==> src/rtl/truth_table_sequencer_pkg.sv <==
// Shared definitions for the truth-table sequencer.
//   state_t : sweep controller state encoding (2 bits)
//   tt_w()  : truth-table width for a given input count (2**n)
//   CNT_W   : width of the settle counter, large enough for DWELL up to 255
package truth_table_sequencer_pkg;

  typedef enum logic [1:0] {
    IDLE   = 2'd0,
    SETTLE = 2'd1,
    SAMPLE = 2'd2,
    DONE   = 2'd3
  } state_t;

  localparam int CNT_W = 8;

  function automatic int tt_w(input int n);
    return 1 << n;
  endfunction

endpackage

==> src/rtl/truth_table_sequencer_settle_timer.sv <==
// Settle-interval counter.
//   clk, rst : clock, asynchronous active-high reset
//   clr      : synchronous clear to 0 (wins over en)
//   en       : count enable
//   cnt      : current count
//   term     : high while cnt == DWELL-1
module settle_timer
  import truth_table_sequencer_pkg::*;
#(
  parameter int DWELL = 4
) (
  input  logic             clk,
  input  logic             rst,
  input  logic             clr,
  input  logic             en,
  output logic [CNT_W-1:0] cnt,
  output logic             term
);

  assign term = (cnt == CNT_W'(DWELL - 1));

  // Counter parks on the terminal value; the controller clears it per vector.
  always_ff @(posedge clk or posedge rst) begin
    if (rst)             cnt <= '0;
    else if (clr)        cnt <= '0;
    else if (en && !term) cnt <= cnt + 1'b1;
  end

endmodule

==> src/rtl/truth_table_sequencer.sv <==
// Self-test sweep controller for a small combinational datapath.
// Steps x_out through 0..2**N_IN-1, holds each vector DWELL+1 cycles,
// samples f_in at the end of each vector, then compares with exp_tt.
//   clk, rst  : clock, asynchronous active-high reset
//   start     : sweep request, accepted only in IDLE
//   f_in      : datapath output under test
//   exp_tt    : expected table, looked at in the DONE cycle only
//   x_out     : vector driven to the datapath (MSB is x1)
//   busy/done : handshake; done is a one-cycle pulse
//   tt_out    : captured table
//   pass, err_cnt, err_idx : compare result, valid from done until next start
module truth_table_sequencer
  import truth_table_sequencer_pkg::*;
#(
  parameter int N_IN  = 3,
  parameter int DWELL = 4
) (
  input  logic                     clk,
  input  logic                     rst,
  input  logic                     start,
  input  logic                     f_in,
  input  logic [tt_w(N_IN)-1:0]    exp_tt,
  output logic [N_IN-1:0]          x_out,
  output logic                     busy,
  output logic                     done,
  output logic [tt_w(N_IN)-1:0]    tt_out,
  output logic                     pass,
  output logic [N_IN:0]            err_cnt,
  output logic [N_IN-1:0]          err_idx
);

  localparam int              TW       = tt_w(N_IN);
  localparam logic [N_IN-1:0] IDX_LAST = '1;

  state_t            state, state_nxt;
  logic [N_IN-1:0]   idx;
  logic [TW-1:0]     tt_q;
  logic              pass_q;
  logic [N_IN:0]     err_cnt_q;
  logic [N_IN-1:0]   err_idx_q;

  logic              go;
  logic              tmr_clr, tmr_en, tmr_term;
  logic [CNT_W-1:0]  tmr_cnt;

  logic [TW-1:0]     mis;
  logic              cmp_pass;
  logic [N_IN:0]     cmp_cnt;
  logic [N_IN-1:0]   cmp_idx;

  assign go = (state == IDLE) && start;

  settle_timer #(.DWELL(DWELL)) u_timer (
    .clk  (clk),
    .rst  (rst),
    .clr  (tmr_clr),
    .en   (tmr_en),
    .cnt  (tmr_cnt),
    .term (tmr_term)
  );

  always_comb begin
    state_nxt = state;
    tmr_clr   = 1'b0;
    tmr_en    = 1'b0;
    case (state)
      IDLE: begin
        if (start) begin
          state_nxt = SETTLE;
          tmr_clr   = 1'b1;
        end
      end
      SETTLE: begin
        tmr_en = 1'b1;
        if (tmr_term) state_nxt = SAMPLE;
      end
      SAMPLE: begin
        tmr_clr   = 1'b1;
        state_nxt = (idx == IDX_LAST) ? DONE : SETTLE;
      end
      DONE:    state_nxt = IDLE;
      default: state_nxt = IDLE;
    endcase
  end

  // Compare: mismatch vector, popcount, lowest set bit (scan high-to-low so
  // the last assignment is the lowest index).
  always_comb begin
    mis     = tt_q ^ exp_tt;
    cmp_pass = (mis == '0);
    cmp_cnt = '0;
    cmp_idx = '0;
    for (int i = TW - 1; i >= 0; i--) begin
      cmp_cnt = cmp_cnt + (N_IN+1)'(mis[i]);
      if (mis[i]) cmp_idx = N_IN'(i);
    end
  end

  always_ff @(posedge clk or posedge rst) begin
    if (rst) begin
      state     <= IDLE;
      idx       <= '0;
      tt_q      <= '0;
      pass_q    <= 1'b0;
      err_cnt_q <= '0;
      err_idx_q <= '0;
    end else begin
      state <= state_nxt;
      if (go) begin
        idx       <= '0;
        tt_q      <= '0;
        pass_q    <= 1'b0;
        err_cnt_q <= '0;
        err_idx_q <= '0;
      end else if (state == SAMPLE) begin
        tt_q[idx] <= f_in;
        if (idx != IDX_LAST) idx <= idx + 1'b1;
      end else if (state == DONE) begin
        pass_q    <= cmp_pass;
        err_cnt_q <= cmp_cnt;
        err_idx_q <= cmp_idx;
      end
    end
  end

  // In the DONE cycle the result is shown straight from the compare so it is
  // valid alongside done; it is latched on leaving DONE and held until start.
  assign x_out   = idx;
  assign tt_out  = tt_q;
  assign busy    = (state == SETTLE) || (state == SAMPLE);
  assign done    = (state == DONE);
  assign pass    = (state == DONE) ? cmp_pass : pass_q;
  assign err_cnt = (state == DONE) ? cmp_cnt  : err_cnt_q;
  assign err_idx = (state == DONE) ? cmp_idx  : err_idx_q;

endmodule

==> config.mk <==
export PLATFORM = asap7
export DESIGN_NAME = truth_table_sequencer
export DESIGN_NICKNAME = d
export VERILOG_FILES = /design/src/rtl/truth_table_sequencer_pkg.sv /design/src/rtl/truth_table_sequencer_settle_timer.sv /design/src/rtl/truth_table_sequencer.sv
export SDC_FILE = /design/constraint.sdc
export NUM_CORES = 1
export LEC_CHECK = 0
export ABC_AREA = 1
export BUFFER_PORTS_ARGS = -buffer_cell BUFx2_ASAP7_75t_R
export CORE_UTILIZATION = 31
export CORNER = TC
export DETAILED_ROUTE_END_ITERATION = 7
export GPL_TIMING_DRIVEN = 0
export PLACE_DENSITY = 0.63
export REMOVE_ABC_BUFFERS = 1
export SLEW_MARGIN = 40
export SYNTH_ARGS = -nofsm -noshare
export SYNTH_HDL_FRONTEND = slang
export SYNTH_SLANG_ARGS = --single-unit
==> constraint.sdc <==
# times in ps, capacitances in fF
create_clock -name clk -period 507 [get_ports clk]
set_clock_uncertainty 5 [all_clocks]
set_input_delay 50.7 -clock clk [delete_from_list [all_inputs] [get_ports clk]]
set_output_delay 50.7 -clock clk [all_outputs]
set_load 1 [all_outputs]
==> impl_results.md, run 1 <==
* Synth unique cells at 32
* Avg Inst Size Synth at 0.1372 um2
* Crit end category: output pin
* Final Wtd Congestion at 0.5423
* Syn Std Cell Area at 27.99 um2
* Wire length per cell at 1.532 um
* CTS tree: built
* Leakage at 0.02447 uW
* CTS clk-pin slew, worst paths at 28 ps
* Placed insts at 327
* Final period util at 113.8%
* Vias per cell at 5.564
* GRT Total Usage at 4.989%
* Starting Density at 32.27%
* Delay-heaviest family, CP: adder cells
* R2r setup slk at 7 ps
* Crit path top cell by count: FAx1
* CTS Root Cell: BUFx2
* Final min period at 577.0 ps
* Fin util at 39.75%
* Post-synth top area share at 39.27%
* Hold Fails Final Rpt at 0
* Simple-gate share of the synthesized area at 22.97%
* Pwr Density at 11340 nW/um2
* CP Launch Type: flop
* Antenna Nets Post-Route at 0
* Setup ws final at -69.97 ps
* CP peak stage delay at 68 ps
* Pre-CTS WS at -91.63 ps
* Row cnt at 34
* Pin count of the biggest net entering global routing at 30
* Max-cap check violation count at 0
* Main combinational cell family by area after synthesis: simple AND/OR/NAND/NOR gates
* Fill cells at 455
* Final setup viols at 3
* Port Buffers at 32
* Biggest area consumer among synthesized cells: DFFASRHQNx1
* Htree depth at 2
* Num CTS Buffers at 5
* Synth Instances at 204
* GRT Residual Overflow at 0
* Reg2reg start: tt_out[1]
* Yosys reg bits at 29
* Relative slew slack at 58.28%
* Synth warn at 1
* WP buf/inv at 5
* Skew-Pair Late Insertion Delay at 50 ps
* Crit Path Category: flop to output pin
* CORE AREA at 86.75 um2
* Non-Filler Instances at 344
* First-pass GRT wire length at 848 um
* Worst EP required at 451 ps
* Ports at 33
* Worst hold slack at 23.65 ps
* Crit path max fanout at 2
* Seq/Total Area, Yosys at 39.27%
* Worst reg2reg path endpoint: err_cnt_q[2]
* HP Class: input port to async pin
* CTS max path bufs at 2
* Pre-Repair DR Iteration Count at 2
* Sink Count at 29
* Die W at 11.50 um
* Worst vdd ir at 0.003212 V
* Nets@finish at 291
* Die H at 11.50 um
* Post-Layout Inst Area at 34.48 um2
* Status: finished, violations left
* Post-synthesis compound-gate area fraction at 18.91%
* Failing checks: negative setup slack
* Max frequency at 1733 MHz
* Post-synth ARST share at 100.0%
* RSZ-0062 raised after global routing: true
* ANT cells at 0
* Post-synthesis xor/xnor area fraction at 6.302%
* Fraction of the mapped netlist area in adder cells at 2.917%
* DRT Wirelength at 527 um
* Slew @ Worst Pin at 133.5 ps
* Layout cell share with drive strength beyond 1 at 40.58%
* Worst path slowest cell: DFFASRHQNx1
* Area grow syn2layout at 23.18%
* Vias in the first global route at 1878
* DRT iter0 DRCs at 57
* DR DRC count at 0
* Critical path cell sequence: XOR2x2, INVx2, FAx1, INVx1, FAx1, FAx1, AND2x2, INVx2, FAx1, NOR2x1, AO21x1, INVx1, BUFx3
* R2r worst-path depth at 13
* Prevailing post-synth register cell: DFFASRHQNx1
* DP HPWL at 402.6 um
* Slew Limit Fails at 0
* CP Data Arrival Time at 521 ps
* Dpl cell area at 32.99 um2
* Ranking of synthesized cells by area: DFFASRHQNx1, INVx1, OA21x2
* Die area at 132.3 um2
* Via Count at 1914
[synthesized netlist by cell type, types with 3 or more instances]
cell / n
FAx1: 4
OA21x2: 13
AND3x1: 9
INVx4: 3
NOR2x2: 5
INVx1: 31
AOI21x1: 10
XNOR2x2: 5
INVx3: 3
OAI21x1: 7
DFFASRHQNx1: 29
OR3x1: 5
NAND2x1: 11
NOR2x1: 12
AO32x1: 5
AND2x2: 14
XOR2x2: 6
AO21x1: 13
[stage by stage]
step                setup TNS [ps]  power (uW)
floorplan                   -80.09       291.1
global placement            -251.7       330.3
detailed placement          -277.1       331.7
CTS                         -166.0       392.0
global route                -286.0       409.6
finish                      -153.6       391.0
[worst max path at each step]
stage,depth (start not counted),to,start
after global placement,13,err_cnt[1],tt_out[1]
after global routing,13,err_cnt[1],tt_out[1]
after CTS,13,err_cnt[1],tt_out[3]
after detailed placement,13,err_cnt[1],tt_out[1]
after floorplan,12,err_cnt[1],tt_out[1]
final,13,err_cnt[1],tt_out[1]
[cell type report]
| type | instances | area [um2] | area share (%) |
|---|---|---|---|
| tie cells | 29 | 1.268 | 3.679 |
| flip-flops and latches | 29 | 10.99 | 31.88 |
| clock buffers | 8 | 0.5832 | 1.691 |
| inverters | 40 | 2.172 | 6.300 |
| well taps | 68 | 1.983 | 5.751 |
| multi-input cells | 129 | 14.30 | 41.48 |
| repair buffers | 41 | 3.178 | 9.218 |
[cell usage in the layout, fill, tap and decap left out, drive strengths merged]
cell        n
INV        40
AO32        5
NOR3        2
OR3         5
DFFASRHQN  29
AND2       16
XOR2        6
FA          4
AND4        1
NAND2      12
AOI21      10
XNOR2       5
OR2         1
BUF        49
AO21       13
AND3        9
OA211       1
NAND3       1
TIEHI      29
OAI22       1
NOR2       17
OA21       13
OAI21       7
[registers in the layout (all words and copies together) (netlist names)]
| name | cells |
|---|---|
| u_timer.cnt | 8 |
| err_cnt_q | 4 |
| pass_q | 1 |
| state | 2 |
| err_idx_q | 3 |
| x_out | 3 |
| tt_out | 8 |
[power by group]
part	internal [uW]	switching (uW)	total, uW
registers	75.4	18.9	94.3
clock network	15.8	22.7	38.4
logic	122	136	258
[metal layers]
layer  global-route usage, %  wire [um]
M2                     11.11        208
M3                     9.577        255
M4                     1.704         39
M5                     2.133         23
M6                         0          0
M7                         0          0
[worst reg2reg max path: cells and delay by family (launching register included)]
kind            cells  stage delay, ps
simple gates        2              42
buf+inv             4              59
xor+xnor            2              84
compound gates      1              26
fa+ha+maj           4             197
flops               1              68
[kinds of logic (layout without fill, tap and decap cells)]
logic type / Yosys count / count (layout)
buffers and inverters: 45 / 89
adders and majority gates: 4 / 4
and+or+nand+nor: 64 / 64
AOI/OAI and AO/OA: 50 / 50
xor gates and xnor gates: 11 / 11
other: 1 / 29
DFF: 29 / 29
[repair_timing]
item / 4_1_cts / 5_1_grt
gates resized for setup: 7 / 1
pin swaps: 10 / 3
hold endpoints to repair: 0 / 0
setup endpoints to repair: 6 / 6
setup buffers: 9 / 3
hold buffers: 0 / 0
(Power assumes the default switching activity.)
==> run 2: changes to the inputs <==
Settings changed: CTS_CLUSTER_DIAMETER from default to 30, GPL_TIMING_DRIVEN 0 to default, PLACE_DENSITY 0.63 to 0.61.
Clock period 507 ps to 584 ps, I/O delays scaled along.
==> impl_results.md, run 2 (synthesis gave the netlist of run 1 again) <==
* Status: finished, violations left (unchanged)
* Failing checks: negative setup slack (unchanged)
* Crit path top cell by count: FAx1 (unchanged)
* Crit Path Category: flop to output pin (unchanged)
* Max-cap check violation count at 0 (unchanged)
* Final min period at 600.9 ps
* Placed insts at 327 (unchanged)
* WP buf/inv at 6 (was 5)
* DP HPWL at 414.9 um (was 402.6 um)
* Relative slew slack at 57.70% (was 58.28%)
* CTS max path bufs at 2 (unchanged)
* Internal Power at 190.8 uW (was 213.0 uW)
* CP Data Arrival Time at 538 ps (was 521 ps)
* Crit path max fanout at 2 (unchanged)
* Leading cell types in the layout, fill and taps excluded: BUFx2, DFFASRHQNx1, TIEHIx1 (unchanged)
* First-pass GRT wire length at 913 um (was 848 um)
* Cts hold-fix bufs at 0 (unchanged)
* Final period util at 102.9%
* Layout cell share with drive strength beyond 1 at 40.43% (was 40.58%)
* Setup TNS at -23.17 ps (was -153.6 ps)
* Sequential share of power at 23.2% (was 24.1%)
* Post-Layout Inst Area at 34.64 um2 (was 34.48 um2)
* CTS clk-pin slew, worst paths at 34 ps (was 28 ps)
* GRT Total Usage at 5.310% (was 4.989%)
* HP Class: input port to async pin (unchanged)
* Sw Share at 45.98% (was 45.51%)
* DRT iter0 DRCs at 30 (was 57)
* DRT Wirelength at 544 um (was 527 um)
* Crit end category: output pin (unchanged)
* Via Count at 1950 (was 1914)
* CP peak stage delay at 69 ps (was 68 ps)
* Max frequency at 1664 MHz
* Area grow syn2layout at 23.75% (was 23.18%)
* Hold Fails Final Rpt at 0 (unchanged)
* Delay-heaviest family, CP: adder cells (unchanged)
* CTS tree: built (unchanged)
* Final setup viols at 2 (was 3)
* Nets@finish at 292 (was 291)
* Non-Filler Instances at 345 (was 344)
* CTS Root Cell: BUFx2 (unchanged)
* CORE AREA at 86.75 um2 (unchanged)
* CP Launch Type: flop (unchanged)
* Row cnt at 34 (unchanged)
* CP Launch Point: tt_out[1] (unchanged)
* Slew @ Worst Pin at 135.4 ps (was 133.5 ps)
* Vias per cell at 5.652 (was 5.564)
* DR DRC count at 0 (unchanged)
* Die W at 11.50 um (unchanged)
* Die H at 11.50 um (unchanged)
* Antenna Nets Post-Route at 0 (unchanged)
* Pre-Repair DR Iteration Count at 2 (unchanged)
* Critical path cell sequence: XOR2x2, INVx2, FAx1, INVx1, FAx1, FAx1, BUFx3, AND2x4, INVx3, FAx1, NOR2x1, AO21x1, INVx1, BUFx3 (was XOR2x2, INVx2, FAx1, INVx1, FAx1, FAx1, AND2x2, INVx2, FAx1, NOR2x1, AO21x1, INVx1, BUFx3)
* Final Wtd Congestion at 0.5268 (was 0.5423)
* Wire length per cell at 1.577 um (was 1.532 um)
* Leakage at 0.02466 uW (was 0.02447 uW)
* Pin count of the biggest net entering global routing at 30 (unchanged)
* Reg2reg start: tt_out[1] (unchanged)
* Setup ws final at -16.94 ps (was -69.97 ps)
* Worst EP required at 521 ps (was 451 ps)
* RSZ-0062 raised after global routing: true (unchanged)
* ANT cells at 0 (unchanged)
* Vias in the first global route at 1877 (was 1878)
* Leading cell type in the layout, fill and taps excluded: BUFx2 (unchanged)
* Pwr Density at 10200 nW/um2 (was 11340 nW/um2)
* Starting Density at 32.27% (unchanged)
* Sink Count at 29 (unchanged)
* Worst path slowest cell: DFFASRHQNx1 (unchanged)
* Dpl cell area at 32.99 um2 (unchanged)
* Skew-Pair Late Insertion Delay at 53 ps (was 50 ps)
* Num CTS Buffers at 5 (unchanged)
* Clock power frac at 10.1% (was 9.8%)
* Pre-CTS WS at -12.50 ps (was -91.63 ps)
* Htree depth at 2 (unchanged)
* Combinational power share at 66.7% (was 66.1%)
* Die area at 132.3 um2 (unchanged)
* Slew Limit Fails at 0 (unchanged)
* Ports at 33 (unchanged)
* Worst vdd ir at 0.002947 V (was 0.003212 V)
* Psw at 162.4 uW (was 177.9 uW)
* Port Buffers at 32 (unchanged)
* GRT Residual Overflow at 0 (unchanged)
run 2: changes by cell type in the layout (fill, tap and decap cells not counted), sizes merged:
cell and change:
INV +3, BUF -2
run 2: worst reg2reg max path, stage delays in order, from the launching register on:
cell and delay (ps):
DFFASRHQNx1 69, XOR2x2 41, INVx2 12, FAx1 52
INVx1 19, FAx1 66, FAx1 59, BUFx3 26
AND2x4 21, INVx3 8, FAx1 41, NOR2x1 18
AO21x1 27, BUFx3 19, BUFx3 17, NOR2x1 9
run 2: path summary, 6_finish.rpt:
check / to / slack (ps) / cells past startpoint
min in group clk: tt_out[4] / 47 / 3
max in group asynchronous: state[0] / 516 / 2
worst min register to register: u_timer.cnt[6] / 55 / 1
worst max-delay path: err_cnt[1] / -17 / 14
worst max register to register: err_cnt_q[1] / 57 / 15
worst min-delay path: err_idx_q[0] / 26 / 2
run 2: what timing repair did:
action / in CTS / in global routing
pin swaps: 8 / 7
endpoints found under the setup margin: 3 / 2
setup buffers: 7 / 3
resized for setup: 7 / 0
run 2: final cells by class:
type | instances | area (um2)
multi-input combinational | 129 | 14.36
fill | 437 | 52.11
tie | 29 | 1.268
inverter | 40 | 2.172
clock buffer | 5 | 0.3645
timing repair buffer | 42 | 3.237
tap | 68 | 1.983
clock inverter | 3 | 0.2624
sequential | 29 | 10.99
run 2: metrics by stage:
stage | hold WS (ps) | util (%) | power [uW]
finish | 25.60 | 39.93 | 353.2
global placement | 57.24 | 38.02 | 286.8
floorplan | 54.04 | - | 252.7
CTS | 27.17 | 39.63 | 345.5
global route | 28.43 | 39.93 | 370.2
detailed placement | 56.88 | 38.03 | 288.4
run 2: power by group through the flow:
| stage | combinational [uW] | sequential, uW | clock (uW) |
|---|---|---|---|
| final | 235 | 82.1 | 35.6 |
| after CTS | 226 | 82.3 | 36.9 |
| after global routing | 248 | 83.6 | 38.2 |
| after global placement | 203 | 84.0 | 0 |
| after detailed placement | 204 | 84.3 | 0 |
| after floorplan | 170 | 82.4 | 0 |
run 2: routing by layer:
metal / wire length (um) / GRT usage (%) / up-vias / part of all wire [%]
M1: - / - / 752 / -
M2: 219 / 11.62 / 1110 / 40
M3: 269 / 10.67 / 65 / 49
M4: 28 / 1.524 / 23 / 5.1
M5: 27 / 2.164 / 0 / 5.0
M6: 0 / 0 / 0 / 0
M7: 0 / 0 / - / 0
==> run 3: changes to the inputs <==
Clock period 584 ps to 770 ps, I/O delays scaled along.
==> impl_results.md, run 3 (synthesis gave the netlist of run 1 again) <==
* Status: complete, no violations (was finished, violations left)
* Starting Density at 32.27% (unchanged)
* RSZ-0062 raised after global routing: false (was true)
* Hold Fails Final Rpt at 0 (unchanged)
* Wire length per cell at 1.561 um (was 1.577 um)
* CP Launch Type: flop (unchanged)
* CTS Root Cell: BUFx2 (unchanged)
* GRT Total Usage at 5.172% (was 5.310%)
* Final min period at 679.3 ps
* CP Data Arrival Time at 597 ps (was 538 ps)
* CTS clk-pin slew, worst paths at 36 ps (was 34 ps)
* Antenna Nets Post-Route at 0 (unchanged)
* HP Class: input port to async pin (unchanged)
* Fill cells at 436 (was 437)
* Port Buffers at 32 (unchanged)
* Cts hold-fix bufs at 0 (unchanged)
* Die H at 11.50 um (unchanged)
* Die W at 11.50 um (unchanged)
* Layout cell share with drive strength beyond 1 at 37.08% (was 40.43%)
* Leading cell type in the layout, fill and taps excluded: BUFx2 (unchanged)
* Final Wtd Congestion at 0.5162 (was 0.5268)
* Reg2reg start: tt_out[1] (unchanged)
* Htree depth at 2 (unchanged)
* Post-cts resize count at 0 (was 7)
* Crit end category: output pin (unchanged)
* ANT cells at 0 (unchanged)
* Row cnt at 34 (unchanged)
* Worst reg2reg path endpoint: err_cnt_q[1] (unchanged)
* Leading cell types in the layout, fill and taps excluded: BUFx2, INVx1, DFFASRHQNx1, TIEHIx1, AND2x2 (was BUFx2, DFFASRHQNx1, TIEHIx1)
* Leakage at 0.02324 uW (was 0.02466 uW)
* DP HPWL at 409.9 um (was 414.9 um)
* Pin count of the biggest net entering global routing at 30 (unchanged)
* Dpl cell area at 32.99 um2 (unchanged)
* GRT Residual Overflow at 0 (unchanged)
* Pwr Density at 7221 nW/um2 (was 10200 nW/um2)
* Crit path max fanout at 3 (was 2)
* CTS max path bufs at 2 (unchanged)
* Worst EP required at 688 ps (was 521 ps)
* DRT Wirelength at 523 um (was 544 um)
* DRT iter0 DRCs at 35 (was 30)
* Sink Count at 29 (unchanged)
* Pre-Repair DR Iteration Count at 3 (was 2)
* Slew Limit Fails at 0 (unchanged)
* R2r setup slk at 219 ps (was 57 ps)
* Vias per cell at 5.663 (was 5.652)
* Area grow syn2layout at 20.10% (was 23.75%)
* Die area at 132.3 um2 (unchanged)
* Max frequency at 1472 MHz
* Vias in the first global route at 1877 (unchanged)
* Skew-Pair Late Insertion Delay at 53 ps (about the same)
* R2r worst-path depth at 12 (was 15)
* Setup repair bufs after CTS at 0 (was 7)
* Max-cap check violation count at 0 (unchanged)
* Ports at 33 (unchanged)
* Crit Path Category: flop to output pin (unchanged)
* Worst vdd ir at 0.001672 V (was 0.002947 V)
* Nets@finish at 282 (was 292)
* CORE AREA at 86.75 um2 (unchanged)
* Num CTS Buffers at 5 (unchanged)
* Relative slew slack at 58.73% (was 57.70%)
* Final setup viols at 0 (was 2)
* DR DRC count at 0 (unchanged)
* Via Count at 1897 (was 1950)
* Final period util at 88.23%
* Slew @ Worst Pin at 132.1 ps (was 135.4 ps)
* CTS tree: built (unchanged)
* Setup TNS at 0 ps (was -23.17 ps)
* First-pass GRT wire length at 894 um (was 913 um)
* Post-Layout Inst Area at 33.62 um2 (was 34.64 um2)
-- run 3: cell types whose count changed in the layout (fill, tap and decap cells not counted), sizes merged --
cell  change
BUF      -10
-- run 3: area by class of cell --
type | instances | area, um2 | share of cell area [%]
Clock buffer | 5 | 0.3645 | 1.084
Clock inverter | 3 | 0.2624 | 0.7806
Inverter | 40 | 2.114 | 6.288
Multi-Input combinational cell | 129 | 14.30 | 42.54
Sequential cell | 29 | 10.99 | 32.70
Tap cell | 68 | 1.983 | 5.898
Tie cell | 29 | 1.268 | 3.773
Timing Repair Buffer | 32 | 2.333 | 6.938
-- run 3: worst max-delay path by stage --
| stage | from | to | slack (ps) | depth (start not counted) |
|---|---|---|---|---|
| 2_1_floorplan | exp_tt[1] | err_cnt[1] | 196 | 12 |
| 3_3_place_gp | exp_tt[1] | err_cnt[1] | 144 | 14 |
| 3_5_place_dp | exp_tt[1] | err_cnt[1] | 137 | 14 |
| 4_1_cts | tt_out[1] | err_cnt[1] | 88 | 13 |
| 5_1_grt | tt_out[1] | err_cnt[1] | 61 | 13 |
| 6_report | tt_out[1] | err_cnt[1] | 91 | 13 |
-- run 3: worst max-delay path, cell delays in order (launching register included) --
cell	delay [ps]
DFFASRHQNx1	78
XOR2x2	49
INVx1	21
FAx1	59
INVx1	19
FAx1	65
FAx1	81
AND2x2	40
INVx1	13
FAx1	43
NOR2x1	18
AO21x1	28
INVx1	10
BUFx2	18
-- run 3: layer usage --
metal | wire [um] | vias to the layer above | global-route usage (%)
M4 | 29 | 22 | 1.584
M6 | 0 | 0 | 0
M5 | 26 | 0 | 2.071
M1 | - | 732 | -
M3 | 257 | 70 | 10.35
M7 | 0 | - | 0
M2 | 210 | 1073 | 11.30
-- run 3: per-stage QoR --
step	worst slack (ps)	hold slack [ps]	utilization, %	instances	total power (uW)
after global placement	143.8	56.99	38.02	327	217.5
after CTS	87.53	46.19	38.76	335	245.8
after floorplan	196.0	54.04	-	227	191.6
after global routing	60.86	48.58	38.76	335	254.9
after detailed placement	136.9	57.67	38.03	327	218.9
final	90.67	44.78	38.76	335	242.8
-- run 3: report_power, final --
| part | switching (uW) | internal, uW | total [uW] |
|---|---|---|---|
| combinational | 85.4 | 67.8 | 153 |
| sequential | 13.0 | 49.6 | 62.6 |
| clock | 18.4 | 8.62 | 27.0 |
